### config.mk
export PLATFORM = asap7
export DESIGN_NAME = lsu_sequencer
export DESIGN_NICKNAME = d
export VERILOG_FILES = /design/src/rtl/lsu_pkg.sv /design/src/rtl/lsu_ld_align.sv /design/src/rtl/lsu_sequencer.sv
export SDC_FILE = /design/constraint.sdc
export NUM_CORES = 1
export LEC_CHECK = 0
export BUFFER_PORTS_ARGS = -buffer_cell BUFx4_ASAP7_75t_R
export CELL_PAD_IN_SITES_DETAIL_PLACEMENT = 1
export CELL_PAD_IN_SITES_GLOBAL_PLACEMENT = 1
export CORE_MARGIN = 0.5
export CORE_UTILIZATION = 30
export CORNER = BC
export CTS_CLUSTER_SIZE = 30
export DETAILED_ROUTE_END_ITERATION = 10
export GPL_TIMING_DRIVEN = 0
export PLACE_DENSITY_LB_ADDON = 0.1
export SYNTH_ARGS = -nofsm -noshare
export SYNTH_HDL_FRONTEND = slang
export SYNTH_SLANG_ARGS = --single-unit
### constraint.sdc
# times in ps, capacitances in fF
create_clock -name i_clk -period 206 [get_ports i_clk]
set_input_delay 0 -clock i_clk [delete_from_list [all_inputs] [get_ports i_clk]]
set_output_delay 0 -clock i_clk [all_outputs]
set_load 2 [all_outputs]
### src/rtl/lsu_pkg.sv
// Shared types for the LSU sequencer: FSM states, access sizes, and the load/store opcode encodings.
package lsu_pkg;

   typedef enum logic [1:0] {IDLE, REQ, RESP, ERR} state_t;
   typedef enum logic [1:0] {SZ_B, SZ_H, SZ_W} size_t;

   localparam logic [2:0] LD_LB  = 3'b000;
   localparam logic [2:0] LD_LH  = 3'b001;
   localparam logic [2:0] LD_LW  = 3'b010;
   localparam logic [2:0] LD_LBU = 3'b100;
   localparam logic [2:0] LD_LHU = 3'b101;

   localparam logic [2:0] ST_SB  = 3'b000;
   localparam logic [2:0] ST_SH  = 3'b001;
   localparam logic [2:0] ST_SW  = 3'b010;

   // Undefined codes fall back to a full word access.
   function automatic size_t access_size(input logic       wren,
                                         input logic [2:0] ld_type,
                                         input logic [2:0] st_size);
      size_t sz;
      sz = SZ_W;
      if (wren) begin
         case (st_size)
            ST_SB:   sz = SZ_B;
            ST_SH:   sz = SZ_H;
            ST_SW:   sz = SZ_W;
            default: sz = SZ_W;
         endcase
      end else begin
         case (ld_type)
            LD_LB, LD_LBU: sz = SZ_B;
            LD_LH, LD_LHU: sz = SZ_H;
            LD_LW:         sz = SZ_W;
            default:       sz = SZ_W;
         endcase
      end
      return sz;
   endfunction

endpackage

### src/rtl/lsu_ld_align.sv
// Load formatter: moves the addressed byte/halfword of a bus word to bit 0, then sign- or zero-extends it.
module lsu_ld_align
   import lsu_pkg::*;
(
   input  logic [2:0]  i_load_type,
   input  logic [1:0]  i_byte_off,
   input  logic [31:0] i_rdata,
   output logic [31:0] o_data
);

   logic [31:0] w_byte_sh;
   logic [31:0] w_half_sh;

   assign w_byte_sh = i_rdata >> {i_byte_off, 3'b000};
   assign w_half_sh = i_rdata >> {i_byte_off[1], 4'b0000};

   // NOTE: every output of a combinational block gets a value on every path, or a latch is inferred.
   always_comb begin
      o_data = i_rdata;
      case (i_load_type)
         LD_LB:   o_data = {{24{w_byte_sh[7]}}, w_byte_sh[7:0]};
         LD_LBU:  o_data = {24'd0, w_byte_sh[7:0]};
         LD_LH:   o_data = {{16{w_half_sh[15]}}, w_half_sh[15:0]};
         LD_LHU:  o_data = {16'd0, w_half_sh[15:0]};
         default: o_data = i_rdata;
      endcase
   end

endmodule

### src/rtl/lsu_sequencer.sv
// Load/store sequencer between the core and a req/ack data bus.
// Optional LSU_MISALIGN_CHK_EN: misaligned accesses abort to ERR without touching the bus.
module lsu_sequencer
   import lsu_pkg::*;
#(
   parameter int TIMEOUT_CYC = 16,
   parameter int ADDR_W      = 32
)(
   input  logic              i_clk,
   input  logic              i_reset,
   input  logic              i_mem_req,
   input  logic              i_wren,
   input  logic [2:0]        i_load_type,
   input  logic [2:0]        i_slt_sl,
   input  logic [ADDR_W-1:0] i_addr,
   input  logic [31:0]       i_wdata,
   output logic              o_stall,
   output logic              o_done,
   output logic              o_err,
   output logic [31:0]       o_ld_data,
   output logic              o_bus_req,
   output logic              o_bus_we,
   output logic [ADDR_W-1:0] o_bus_addr,
   output logic [31:0]       o_bus_wdata,
   output logic [3:0]        o_bus_bmask,
   input  logic              i_bus_ack,
   input  logic [31:0]       i_bus_rdata
);

   localparam int CNT_W = $clog2(TIMEOUT_CYC);

   state_t            r_state, w_next;
   logic              r_wren;
   logic [2:0]        r_ld_type;
   size_t             r_size;
   logic [ADDR_W-1:0] r_addr;
   logic [31:0]       r_wdata;
   logic [CNT_W-1:0]  r_cnt;
   logic [31:0]       r_ld_data;
   logic [31:0]       w_ld_fmt;
   size_t             w_in_size;
   logic              w_misalign;

   assign w_in_size = access_size(i_wren, i_load_type, i_slt_sl);

`ifdef LSU_MISALIGN_CHK_EN
   assign w_misalign = ((w_in_size == SZ_H) && i_addr[0]) ||
                       ((w_in_size == SZ_W) && (i_addr[1:0] != 2'b00));
`else
   assign w_misalign = 1'b0;
`endif

   lsu_ld_align u_ld_align (
      .i_load_type (r_ld_type),
      .i_byte_off  (r_addr[1:0]),
      .i_rdata     (i_bus_rdata),
      .o_data      (w_ld_fmt)
   );

   // NOTE: clocked state uses non-blocking assignments so every register samples pre-edge values.
   always_ff @(posedge i_clk or negedge i_reset) begin
      if (!i_reset) begin
         r_state   <= IDLE;
         r_wren    <= 1'b0;
         r_ld_type <= LD_LW;
         r_size    <= SZ_W;
         r_addr    <= '0;
         r_wdata   <= '0;
         r_cnt     <= '0;
         r_ld_data <= '0;
      end else begin
         r_state <= w_next;
         case (r_state)
            IDLE: if (i_mem_req) begin
               r_wren    <= i_wren;
               r_ld_type <= i_load_type;
               r_size    <= w_in_size;
               r_addr    <= i_addr;
               r_wdata   <= i_wdata;
               r_cnt     <= '0;
               r_ld_data <= '0;
            end
            REQ: begin
               r_cnt <= r_cnt + 1'b1;
               if (i_bus_ack) r_ld_data <= r_wren ? 32'd0 : w_ld_fmt;
            end
            default: ;
         endcase
      end
   end

   always_comb begin
      w_next    = r_state;
      o_stall   = 1'b0;
      o_done    = 1'b0;
      o_err     = 1'b0;
      o_bus_req = 1'b0;
      case (r_state)
         IDLE: if (i_mem_req) begin
            o_stall = 1'b1;
            w_next  = w_misalign ? ERR : REQ;
         end
         REQ: begin
            o_stall   = 1'b1;
            o_bus_req = 1'b1;
            // An ack on the last allowed cycle still completes the access.
            if (i_bus_ack)                                 w_next = RESP;
            else if (r_cnt == CNT_W'(TIMEOUT_CYC - 1))     w_next = ERR;
         end
         RESP: begin
            o_done = 1'b1;
            w_next = IDLE;
         end
         ERR: begin
            o_done = 1'b1;
            o_err  = 1'b1;
            w_next = IDLE;
         end
         default: w_next = IDLE;
      endcase
   end

   always_comb begin
      o_bus_bmask = 4'b0000;
      o_bus_wdata = 32'd0;
      if (r_state == REQ) begin
         o_bus_bmask = 4'b1111;
         if (r_wren) begin
            case (r_size)
               SZ_B: begin
                  o_bus_bmask = 4'b0001 << r_addr[1:0];
                  o_bus_wdata = {4{r_wdata[7:0]}};
               end
               SZ_H: begin
                  o_bus_bmask = 4'b0011 << {r_addr[1], 1'b0};
                  o_bus_wdata = {2{r_wdata[15:0]}};
               end
               default: o_bus_wdata = r_wdata;
            endcase
         end
      end
   end

   assign o_bus_we   = o_bus_req & r_wren;
   assign o_bus_addr = o_bus_req ? {r_addr[ADDR_W-1:2], 2'b00} : '0;
   assign o_ld_data  = (r_state == RESP) ? r_ld_data : 32'd0;

endmodule

Yosys cells after proc, flatten, opt, wreduce, memory -nomap -nowiden:

Cells that the tools add are included.

* flip-flop bits (word level): 108
* latch bits: 0
* memory bits (writable): 0
* ROM bits: 0
* bits of input ports: 107
* word-level logic and storage cells: 69
* memories kept: 0

* add/sub/neg operators: 1
* multiply operators: 0
* divide/modulo/power cells: 0
* order comparisons: 0
* eq/ne operators: 15
* shift-type cells: 4
* mux-type cells: 27
* bitwise operators: 1
* reduce and logical (&&, ||, !) cells: 13

Operators by type and width (count)
* 32-bit two-way mux: 7
* 32-bit one-hot mux with 2 select lines: 2
* 32-bit one-hot mux with 4 select lines: 1
* 32-bit by 5-bit right shift with 16-bit output: 1
* 32-bit by 5-bit right shift with 8-bit output: 1
* 4-bit one-hot mux with 2 select lines: 2
* 3-bit == test (second input constant): 4
* 4-bit two-way mux: 3
* 3-bit by 1-bit == test with 1-bit output (second input constant): 3
* 3-bit logical NOT: 3
* 2-bit two-way mux: 4
* 2-bit one-hot mux with 2 select lines: 2
* 2-bit one-hot mux with 3 select lines: 1
* 2-bit AND reduction: 3
* 2-bit OR reduction: 3
* 4-bit by 1-bit adder with 4-bit output (second input constant): 1
* 2-bit by 1-bit == test with 1-bit output (second input constant): 2
* 2-bit == test (second input constant): 2
* 4-bit == test (second input constant): 1
* 2-bit logical NOT: 2
* 1-bit two-way mux: 4
* 2-bit inequality test (second input constant): 2
* 1-bit by 2-bit left shift with 4-bit output (first input constant): 1
* 2-bit by 2-bit left shift with 4-bit output (first input constant): 1
* other kinds (5): 5

Logic depth before layout (Yosys ltp):

Gate-level depths: netlist of the first run.

* depth after elaboration: 5
* mapped depth: 7

Hierarchy:

Synthesis of the first run repeated with hierarchy kept, for this count alone.

* cells, all modules: 676
* area, all modules: 95.105 sq um

By module, submodules not included
* lsu_sequencer: instances 1, cells an instance 583, area an instance 85.074 sq um, seq. area each 40.941 sq um
* lsu_ld_align: instances 1, cells an instance 93, area an instance 10.031 sq um, seq. area each 0.000 sq um

Worst setup path before layout of the first run:

Ideal clock, no wire load.

* kind: register to register
* from: reg r_state[0]
* to: reg r_ld_data[30]
* library setup time: 14.8 ps
* data arrival time: 170.5 ps
* path slack: 20.7 ps
* stages on the path, launching flop included: 8
* buffers on the path: 2
* cell sequence: DFFASRHQNx1 > INVx1 > AND4x1 > BUFx3 > AND3x1 > OA21x2 > BUFx6f > AO221x2

* word-level cells in the longest chain between the ends: 3

Ends and longest elaborated chain
* start: declaration: RTL line lsu_sequencer.sv:32 `state_t r_state, w_next;`
* start signal: assignment: RTL line lsu_sequencer.sv:72 `r_state <= w_next;`
* 2-bit by 1-bit == test with 1-bit output or 2-bit logical NOT (tied branches): RTL line lsu_sequencer.sv:73 `case (r_state)`
* 2-bit inequality test (no line) or 2-bit nonzero test (tied branches)
* 3-bit AND reduction (no line)
* end signal: assignment: RTL line lsu_sequencer.sv:85 `if (i_bus_ack) r_ld_data <= r_wren ? 32'd0 : w_ld_fmt;`
* end: declaration: RTL line lsu_sequencer.sv:39 `logic [31:0] r_ld_data;`

Several ways; a longest one is shown, not always the timed one.
A chain may end at the register's enable or synchronous reset.

Final worst setup path of the first run:

* from: reg r_state[1]
* to: reg r_ld_data[16]

The elaborated chain is that of the path after synthesis.

==> reports/summary.txt, run 1 <==
Max-slew violations: 69
Reg-to-Reg Start: r_state[1]
Most used DFF post-synth: DFFASRHQNx1
Syn Std Cell Area: 88.7 um^2
Later-pin clock latency in the skew report: 52 ps
Area contributors post-synth: DFFASRHQNx1, NOR2x1, AO21x1
Critical path launch point type: register
Drt drc: 0
Max VDD drop: 0.00703 V
Routability congestion estimate from global placement: 0.533
Clock sinks: 108
Post-Place Cells: 1,080
Simple logic cell fraction of the synthesized area: 21.6%
Fin worst setup slack: -13.6 ps
Clock Pin Slew Worst Setup and Hold Paths: 27 ps
Drt first pass iters: 4
H-tree levels: 3
CP required: 245 ps
Async S/R FF share, synth: 100%
All-Layer GR Usage: 10.7%
Antenna cells: 0
Layout area overhead: 70.5%
Root buffer cell: BUFx4
Post-synth top area cell: DFFASRHQNx1
Synth cell count leaders: DFFASRHQNx1, NOR2x1, AO21x1
Post-DP HPWL: 1950 um
Crit path max-delay family: buffers and inverters
Std-Cell Rows: 63
Outcome: finished, violations left
Core box area: 291 um^2
Post-Layout Cell Count: 1,470
DRT Wirelength: 3230 um
Critical path class: register to register
Relative slew slack: -28.4%
Fin crit share: 107%
Post-synthesis adder-cell area fraction: 0%
Yosys warning count: 1
Vias: 9,190
Die area: 331 um^2
Layout cell share with drive strength beyond 1: 57.0%
Yosys top cell area share: 46.1%
RSZ-0062 raised after global routing: yes
Post-route ant nets: 0
Seq/Total Area, Yosys: 46.1%
Pleak: 84.6 nW
Worst min path class: input pin to asynchronous set/reset pin
Cells after Synth: 637
Vias in the first global route: 8,197
CTS buffer count: 9
Worst path slowest cell: DFFASRHQNx1
Avg Inst Size Synth: 0.139 um^2
Xor/xnor share of the synthesized area: 0.181%
Initial core utilization: 30.5%
CP arrival: 259 ps
Clock buffer depth: 2
Final setup fails: 78
Failing checks: negative hold slack, max-slew violations, negative setup slack
Die Y: 18.2 um
Compound-gate portion of the synthesized area: 24.6%
Hold WS: -23.0 ps
Highest clock rate: 4550 MHz
Worst Setup SP: r_state[1]
PwrDens: 28,300 nW/um^2
Max Cap Violations: 0
CTS tree: built
Drt wl/cell: 2.19 um
Worst clock skew: 4.25 ps
CP Cell Sequence: BUFx6f, BUFx3, BUFx6f, AND4x1, BUFx6f, AND3x1, OA21x2, BUFx6f, AO221x1
Netlist cell types: 32
Worst slew pin tran: 411 ps
Register bit total from synthesis: 108
Largest family of logic cells by synthesized area: compound AO/OA/AOI/OAI gates
Via density: 6.25
Min cycle time layout: 220 ps
Max FO, Critical Path: 5
Remaining Overflow, GRT: 0
CP Capture Type: register
Iteration-0 DRC Markers: 163
Final-report hold violation count: 10
Top Ports: 212
Count leader, synth: DFFASRHQNx1
Largest net degree at the start of global routing: 107
Fin util: 52.0%
First-pass GRT wire length: 4380 um
Port bufs: 209
Die Wd: 18.2 um
WP buf/inv: 5
Cell mode on critical path: BUFx6f
Critical path's largest stage delay: 46 ps
Net count reported at finish: 1,447
Fillers: 2,147
## worst min-delay path: cells and delay by family
kind,cells,cell delay (ps)
buffers and inverters,3,55
## layer usage
| layer | track usage, % | vias to the layer above | routed length, um |
|---|---|---|---|
| M2 | 24.4 | 5053 | 1180 |
| M4 | 2.52 | 118 | 241 |
| M1 | - | 3457 | - |
| M5 | 2.10 | 0 | 79 |
| M7 | 0 | - | 0 |
| M6 | 0 | 0 | 0 |
| M3 | 23.1 | 562 | 1720 |
## final timing paths
path	end	slack (ps)	cells after the start
worst max register to register	r_ld_data[16]	-14	9
worst max-delay path	r_ld_data[16]	-14	9
worst min register to register	r_cnt[2]	45	1
worst min-delay path	r_wdata[24]	-23	3
max in group asynchronous	r_size[1]	73	3
min in group i_clk	r_cnt[1]	1	5
## cells by family (layout without fill, tap and decap cells)
group | Yosys count | in the layout
flip-flops | 108 | 108
other | 2 | 110
XOR/XNOR | 1 | 1
AND/OR/NAND/NOR | 218 | 218
AO/OA/AOI/OAI | 202 | 202
buffers and inverters | 106 | 705
## area by class of cell
class	instances	area, um^2	share of cell area (%)
Timing Repair Buffer	584	50.5	33.4
Multi-Input combinational cell	421	41.3	27.3
Sequential cell	108	40.9	27.1
Buffer	51	5.44	3.59
Tie cell	110	4.81	3.18
Tap cell	126	3.67	2.43
Inverter	54	2.58	1.71
Clock inverter	6	1.06	0.704
Clock buffer	9	0.919	0.607
Timing Repair inverter	1	0.0875	0.0578
## state kept, by name (all words and copies together), names as in the netlist
name       count
r_state        2
r_wren         1
r_wdata       32
r_ld_data     32
r_cnt          4
r_size         2
r_ld_type      3
r_addr        32
## cell usage in the layout, fill, tap and decap left out, types with 24 or more instances in the layout
cell / synthesis / routed
AND3x1: 35 / 35
AO21x1: 96 / 96
BUFx2: 44 / 371
BUFx4: 0 / 196
BUFx6f: 3 / 45
DFFASRHQNx1: 108 / 108
INVx1: 51 / 49
NOR2x1: 99 / 99
OA211x2: 24 / 24
TIEHIx1: 1 / 108
## power breakdown
group	switching [mW]	internal (mW)	total, mW
Combinational	1.14	1.26	2.40
Sequential	0.252	1.18	1.43
Clock	0.313	0.135	0.448
## what timing repair did
action                                  4_1_cts  5_1_grt
resized for setup                           104       27
cloned                                        6        2
endpoints found under the setup margin       86      173
pin swaps                                    10        8
hold endpoints to repair                    170       80
setup buffers                                14        2
hold buffers                                225      127
## stage by stage
step           total power, mW  setup TNS (ps)  hold slack [ps]  area (um^2)  worst slack, ps
4_1_cts                   4.17            -610            -15.5          141            -14.1
5_1_grt                   4.42           -1174            -16.6          151            -18.3
3_5_place_dp              3.48               0             14.8          118             4.24
3_3_place_gp              3.48               0             14.6          118             4.39
6_report                  4.28            -559            -23.0          151            -13.6
2_1_floorplan             2.93               0            -25.8         93.5             20.7
No activity file was read; power rests on OpenSTA's default activity.
==> inputs of run 2 (changes only) <==
--- a/config.mk
+++ b/config.mk
@@ -11,9 +11,11 @@
 export CORE_MARGIN = 0.5
 export CORE_UTILIZATION = 30
 export CORNER = BC
+export CTS_CLUSTER_DIAMETER = 20
 export CTS_CLUSTER_SIZE = 30
 export DETAILED_ROUTE_END_ITERATION = 10
 export GPL_TIMING_DRIVEN = 0
+export MAX_ROUTING_LAYER = M5
 export PLACE_DENSITY_LB_ADDON = 0.1
 export SYNTH_ARGS = -nofsm -noshare
 export SYNTH_HDL_FRONTEND = slang
==> constraint.sdc (replaced) <==
# times in ps, capacitances in fF
create_clock -name i_clk -period 206 [get_ports i_clk]
set_input_delay 41.2 -clock i_clk [delete_from_list [all_inputs] [get_ports i_clk]]
set_output_delay 41.2 -clock i_clk [all_outputs]
set_load 2 [all_outputs]
==> run 2 against run 1 <==
  * The run ends with negative setup slack unresolved
  * Critical path type is now register to primary output
  * Largest cell class is now multi-input combinational cells
  * Highest routed layer unchanged
  * Final cell count shrank 21%
  * Total power grew 6.4%
  * Register-to-register slack lost 24 ps
  * Combinational power grew 9.2%
  * Hold slack gained 26 ps
  * Routed wire length shrank 12%
  * Fmax shrank 15%
==> reports/summary.txt, run 2 (same netlist as run 1, synthesis figures left out) <==
Outcome: finished, violations left
Failing checks: negative setup slack
Cell count of the worst hold path: 2
Fin crit share: 126%
Remaining Overflow, GRT: 0
Layout cell share with drive strength beyond 1: 48.9%
Fin util: 47.8%
Drt drc: 0
Final setup fails: 205
DRT Wirelength: 2830 um
Overall Power: 4.55 mW
Fin worst setup slack: -53.7 ps
Drt first pass iters: 2
Max-slew violations: 0
Post-DP HPWL: 1950 um
CP arrival: 219 ps
Port bufs: 209
Top Ports: 212
Worst hold endpoint: r_wdata[28]
Max VDD drop: 0.00782 V
Die Y: 18.2 um
First-pass GRT wire length: 4020 um
Vias: 7,737
Post-Place Cells: 1,080
Commonest non-fill, non-tap cells in the layout: BUFx4, DFFASRHQNx1, TIEHIx1, AO21x1, BUFx6f
Setup WS pre-CTS: -31.9 ps
Regs by FF count: r_addr (32), r_ld_data (32), r_wdata (32)
Final-report hold violation count: 0
Via density: 6.64
CTS buffer count: 9
Min-Delay Startpoint: i_wdata[28]
Fillers: 1,930
PwrDens: 32,700 nW/um^2
Clock Pin Slew Worst Setup and Hold Paths: 28 ps
Drt wl/cell: 2.43 um
Worst path slowest cell: DFFASRHQNx1
Iteration-0 DRC Markers: 99
Highest clock rate: 3850 MHz
Critical path launch point type: register
Antenna cells: 0
Relative slew slack: 25.7%
Clock sinks: 108
Layout area overhead: 56.9%
Net count reported at finish: 1,141
R2r setup slk: -38 ps
RSZ-0062 raised after global routing: yes
Root buffer cell: BUFx4
Post-Layout Cell Count: 1,165
CP Cell Sequence: BUFx6f, INVx6, OR3x1, BUFx6f, INVx6, BUFx6f, OA211x2, BUFx6f
Critical path's largest stage delay: 46 ps
Pleak: 83.9 nW
Post-route ant nets: 0
Max FO, Critical Path: 5
Worst clock skew: 5.01 ps
Die Wd: 18.2 um
CP Capture Type: primary output
All-Layer GR Usage: 13.0%
Worst slew pin tran: 238 ps
Critical path class: register to primary output
R2r endpoint: r_ld_data[17]
Most common cell after layout, fill and taps aside: BUFx4
R2r worst-path depth: 11
Largest net degree at the start of global routing: 109
Clock buffer depth: 2
CTS tree: built
CP required: 165 ps
H-tree levels: 3
Die area: 331 um^2
Later-pin clock latency in the skew report: 52 ps
Vias in the first global route: 7,296
Crit path max-delay family: buffers and inverters
WP buf/inv: 6
Routability congestion estimate from global placement: 0.591
Core box area: 291 um^2
Max Cap Violations: 0
Cell mode on critical path: BUFx6f
Worst min path class: input pin to register
Initial core utilization: 30.5%
Reg-to-Reg Start: r_state[1]
Min cycle time layout: 260 ps
Std-Cell Rows: 63
-- run 2: changes by cell type in the layout (fill, tap and decap cells not counted), sizes merged --
cell	delta
NAND2	+1
BUF	-306
-- run 2: worst max path at each step --
stage / from / endpoint / slack, ps / cells past startpoint
6_report: r_state[1] / o_bus_wdata[22] / -54 / 8
3_3_place_gp: r_state[1] / o_bus_wdata[29] / -33 / 7
4_1_cts: r_state[1] / o_bus_wdata[29] / -55 / 7
3_5_place_dp: r_state[1] / o_bus_wdata[15] / -32 / 8
5_1_grt: r_state[1] / o_bus_wdata[21] / -60 / 8
2_1_floorplan: r_state[1] / o_bus_wdata[16] / 4 / 7
-- run 2: layer usage --
metal / vias to the layer above / routed length (um) / GRT usage (%)
M3: 449 / 1400 / 20.5
M7: - / 0 / -
M6: 0 / 0 / -
M5: 0 / 104 / 2.93
M2: 4320 / 1130 / 23.0
M1: 2847 / - / -
M4: 121 / 190 / 2.38
-- run 2: layout make-up --
cell class	count	area, um^2	share of cell area [%]
Buffer	50	7.54	5.41
Clock inverter	6	1.06	0.764
Timing Repair Buffer	278	33.3	23.9
Multi-Input combinational cell	422	44.2	31.8
Inverter	54	2.62	1.88
Clock buffer	10	0.991	0.712
Timing Repair inverter	1	0.0875	0.0628
Tie cell	110	4.81	3.45
Tap cell	126	3.67	2.64
Sequential cell	108	40.9	29.4
-- run 2: report_power, final --
group / total (mW) / internal [mW] / switching, mW
sequential: 1.48 / 1.18 / 0.300
clock: 0.454 / 0.141 / 0.313
combinational: 2.62 / 1.42 / 1.20
-- run 2: metrics by stage --
step	hold WS, ps	TNS [ps]	instance area [um^2]
3_3_place_gp	43.5	-1085	118
3_5_place_dp	43.9	-1043	118
4_1_cts	0.731	-5373	128
5_1_grt	-0.364	-7682	139
2_1_floorplan	15.4	0	93.5
6_report	2.56	-6589	139
-- run 2: repair_timing --
action                                 4_1_cts  5_1_grt
pin swaps                                   17       16
cloned                                       9       13
resized for setup                          217      161
setup buffers                               19       16
endpoints found under the hold margin        1       15
setup endpoints to repair                  103      205
hold buffers                                 1       15
==> inputs of run 3 (changes only) <==
--- a/config.mk
+++ b/config.mk
@@ -5,6 +5,7 @@
 export SDC_FILE = /design/constraint.sdc
 export NUM_CORES = 1
 export LEC_CHECK = 0
+export ABC_AREA = 1
 export BUFFER_PORTS_ARGS = -buffer_cell BUFx4_ASAP7_75t_R
 export CELL_PAD_IN_SITES_DETAIL_PLACEMENT = 1
 export CELL_PAD_IN_SITES_GLOBAL_PLACEMENT = 1
==> run 3 against run 2 <==
  * The run still ends with negative setup slack unresolved
  * Non-clock buffer count rose by 2
  * Final cell count up 13%
  * Sequential share of layout area is 1.3 points lower
  * Clock power is 17% higher
  * Count of clock-buffer cells in the layout increased by 5
  * Critical endpoint is now o_bus_wdata[31]
  * Largest power group unchanged
==> reports/summary.txt, run 3 <==
Final-report hold violation count: 0
Final Cell Area: 146 um^2
Port bufs: 209
Highest clock rate: 4190 MHz
Routability congestion estimate from global placement: 0.592
Post-Place Cell Area: 130 um^2
Remaining Overflow, GRT: 0
Fin worst setup slack: -32.7 ps
CP Capture Type: primary output
Most used DFF post-synth: DFFASRHQNx1
CP Cell Sequence: BUFx6f, BUFx12f, NOR2x1, AO21x1, OA21x2, BUFx4
Top Ports: 212
Vias: 8,327
Clock sinks: 108
Vias in the first global route: 8,051
Post-DP HPWL: 2160 um
Critical path's largest stage delay: 45 ps
Clock Pin Slew Worst Setup and Hold Paths: 25 ps
Final setup fails: 134
First-pass GRT wire length: 4370 um
Worst path slowest cell: DFFASRHQNx1
Pleak: 87.3 nW
Min cycle time layout: 239 ps
CTS buffer count: 9
All-Layer GR Usage: 12.6%
CTS tree: built
Area contributors post-synth: DFFASRHQNx1, AND3x1, AO21x1
Regs by FF count: r_addr (32), r_ld_data (32), r_wdata (32)
Layout area overhead: 46.2%
Iteration-0 DRC Markers: 135
Yosys top cell area share: 41.1%
PwrDens: 32,500 nW/um^2
DRT Wirelength: 2940 um
Via density: 6.31
Synth cell count leaders: AND3x1, INVx1, DFFASRHQNx1
Worst min path class: input pin to register
Register bit total from synthesis: 108
Most common cell after layout, fill and taps aside: BUFx4
Relative slew slack: 20.0%
Critical path launch point type: register
Avg Inst Size Synth: 0.126 um^2
Count leader, synth: AND3x1
Die Wd: 19.2 um
Post-route ant nets: 0
Post-synth top area cell: DFFASRHQNx1
Outcome: finished, violations left
Seq/Total Area, Yosys: 41.1%
Max-slew violations: 0
Root buffer cell: BUFx4
Netlist cell types: 27
Setup WS pre-CTS: -27.3 ps
Max FO, Critical Path: 10
Syn Std Cell Area: 99.7 um^2
Cells after Synth: 792
Drt first pass iters: 4
Commonest non-fill, non-tap cells in the layout: BUFx4, AND3x1, INVx1, DFFASRHQNx1, TIEHIx1
Die area: 370 um^2
Initial core utilization: 30.4%
Max VDD drop: 0.00667 V
Overall Power: 4.74 mW
Layout cell share with drive strength beyond 1: 34.7%
Failing checks: negative setup slack
Antenna cells: 0
Worst clock skew: 3.72 ps
Worst slew pin tran: 256 ps
Largest net degree at the start of global routing: 109
Drt wl/cell: 2.23 um
Drt drc: 0
Die Y: 19.2 um
RSZ-0062 raised after global routing: yes
Clock buffer depth: 2
Core box area: 328 um^2
Later-pin clock latency in the skew report: 50 ps
Net count reported at finish: 1,288
Std-Cell Rows: 67
Yosys warning count: 1
Critical path class: register to primary output
H-tree levels: 3
TNS Setup: -2734 ps
Fin crit share: 116%
CP required: 165 ps
Async S/R FF share, synth: 100%
CP arrival: 197 ps
Max Cap Violations: 0
## run 3: cell count changes after synthesis, sizes merged, moves of 14 or more
cell / before / now
AO221: 16 / 0
OA211: 24 / 0
INV: 54 / 122
NOR2: 99 / 79
NAND2: 24 / 47
OAI21: 4 / 59
OR2: 22 / 0
AO32: 15 / 1
AND3: 35 / 132
NOR3: 0 / 17
## run 3: power breakdown
group,internal [mW],switching (mW)
sequential,1.13,0.146
clock,0.257,0.275
combinational,1.41,1.52
## run 3: cell type report
| type | count | area (um^2) |
|---|---|---|
| fill | 2189 | 182 |
| multi-input combinational | 500 | 49.6 |
| sequential | 108 | 40.9 |
| timing repair buffer | 270 | 30.2 |
| buffer | 60 | 8.50 |
| inverter | 122 | 5.63 |
| tie | 110 | 4.81 |
| tap | 134 | 3.91 |
| clock buffer | 15 | 2.04 |
| clock inverter | 1 | 0.102 |
## run 3: what timing repair did
item | 4_1_cts | 5_1_grt
cloned | 10 | 5
setup endpoints to repair | 139 | 177
setup buffers | 27 | 18
pin swaps | 10 | 58
gates resized for setup | 199 | 77
endpoints found under the hold margin | 1 | 2
hold buffers | 1 | 2
## run 3: kinds of logic (layout without fill, tap and decap cells)
group,Yosys count,count (layout),synth area share [%]
simple gates,295,297,27.5
buf+inv,184,468,10.3
flops,108,108,41.1
other cells,2,110,0.0878
compound gates,203,203,21.0
## run 3: path summary, 6_finish.rpt
check | to | cells past startpoint | start | slack (ps)
worst max-delay path | o_bus_wdata[31] | 6 | r_size[1] | -33
worst min-delay path | r_wdata[29] | 2 | i_wdata[29] | 4
worst max register to register | r_ld_data[10] | 11 | r_state[1] | -9
worst min register to register | r_addr[4] | 2 | r_addr[4] | 47
max in group asynchronous | r_ld_type[1] | 1 | i_reset | 89
min in group asynchronous | r_addr[13] | 1 | i_reset | 9
## run 3: through the flow
stage | util (%) | hold WS (ps) | std cells
4_1_cts | 42.9 | 1.53 | 1296
3_3_place_gp | 39.5 | 47.4 | 1243
6_report | 44.4 | 4.49 | 1320
3_5_place_dp | 39.5 | 47.6 | 1243
2_1_floorplan | - | 15.4 | 900
5_1_grt | 44.4 | 0.0128 | 1320
## run 3: layer usage
layer / vias up / GRT usage, % / wire (um)
M7: - / - / 0
M6: 0 / - / 0
M5: 0 / 2.47 / 97
M4: 118 / 3.07 / 191
M3: 370 / 19.9 / 1460
M2: 4605 / 21.8 / 1190
M1: 3234 / - / -
## run 3: worst max-delay path: cells and delay by family, from the launching register on
kind,cells,cell delay [ps]
AOI/OAI and AO/OA,2,33
buffers and inverters,3,54
and+or+nand+nor,1,9
DFF,1,45
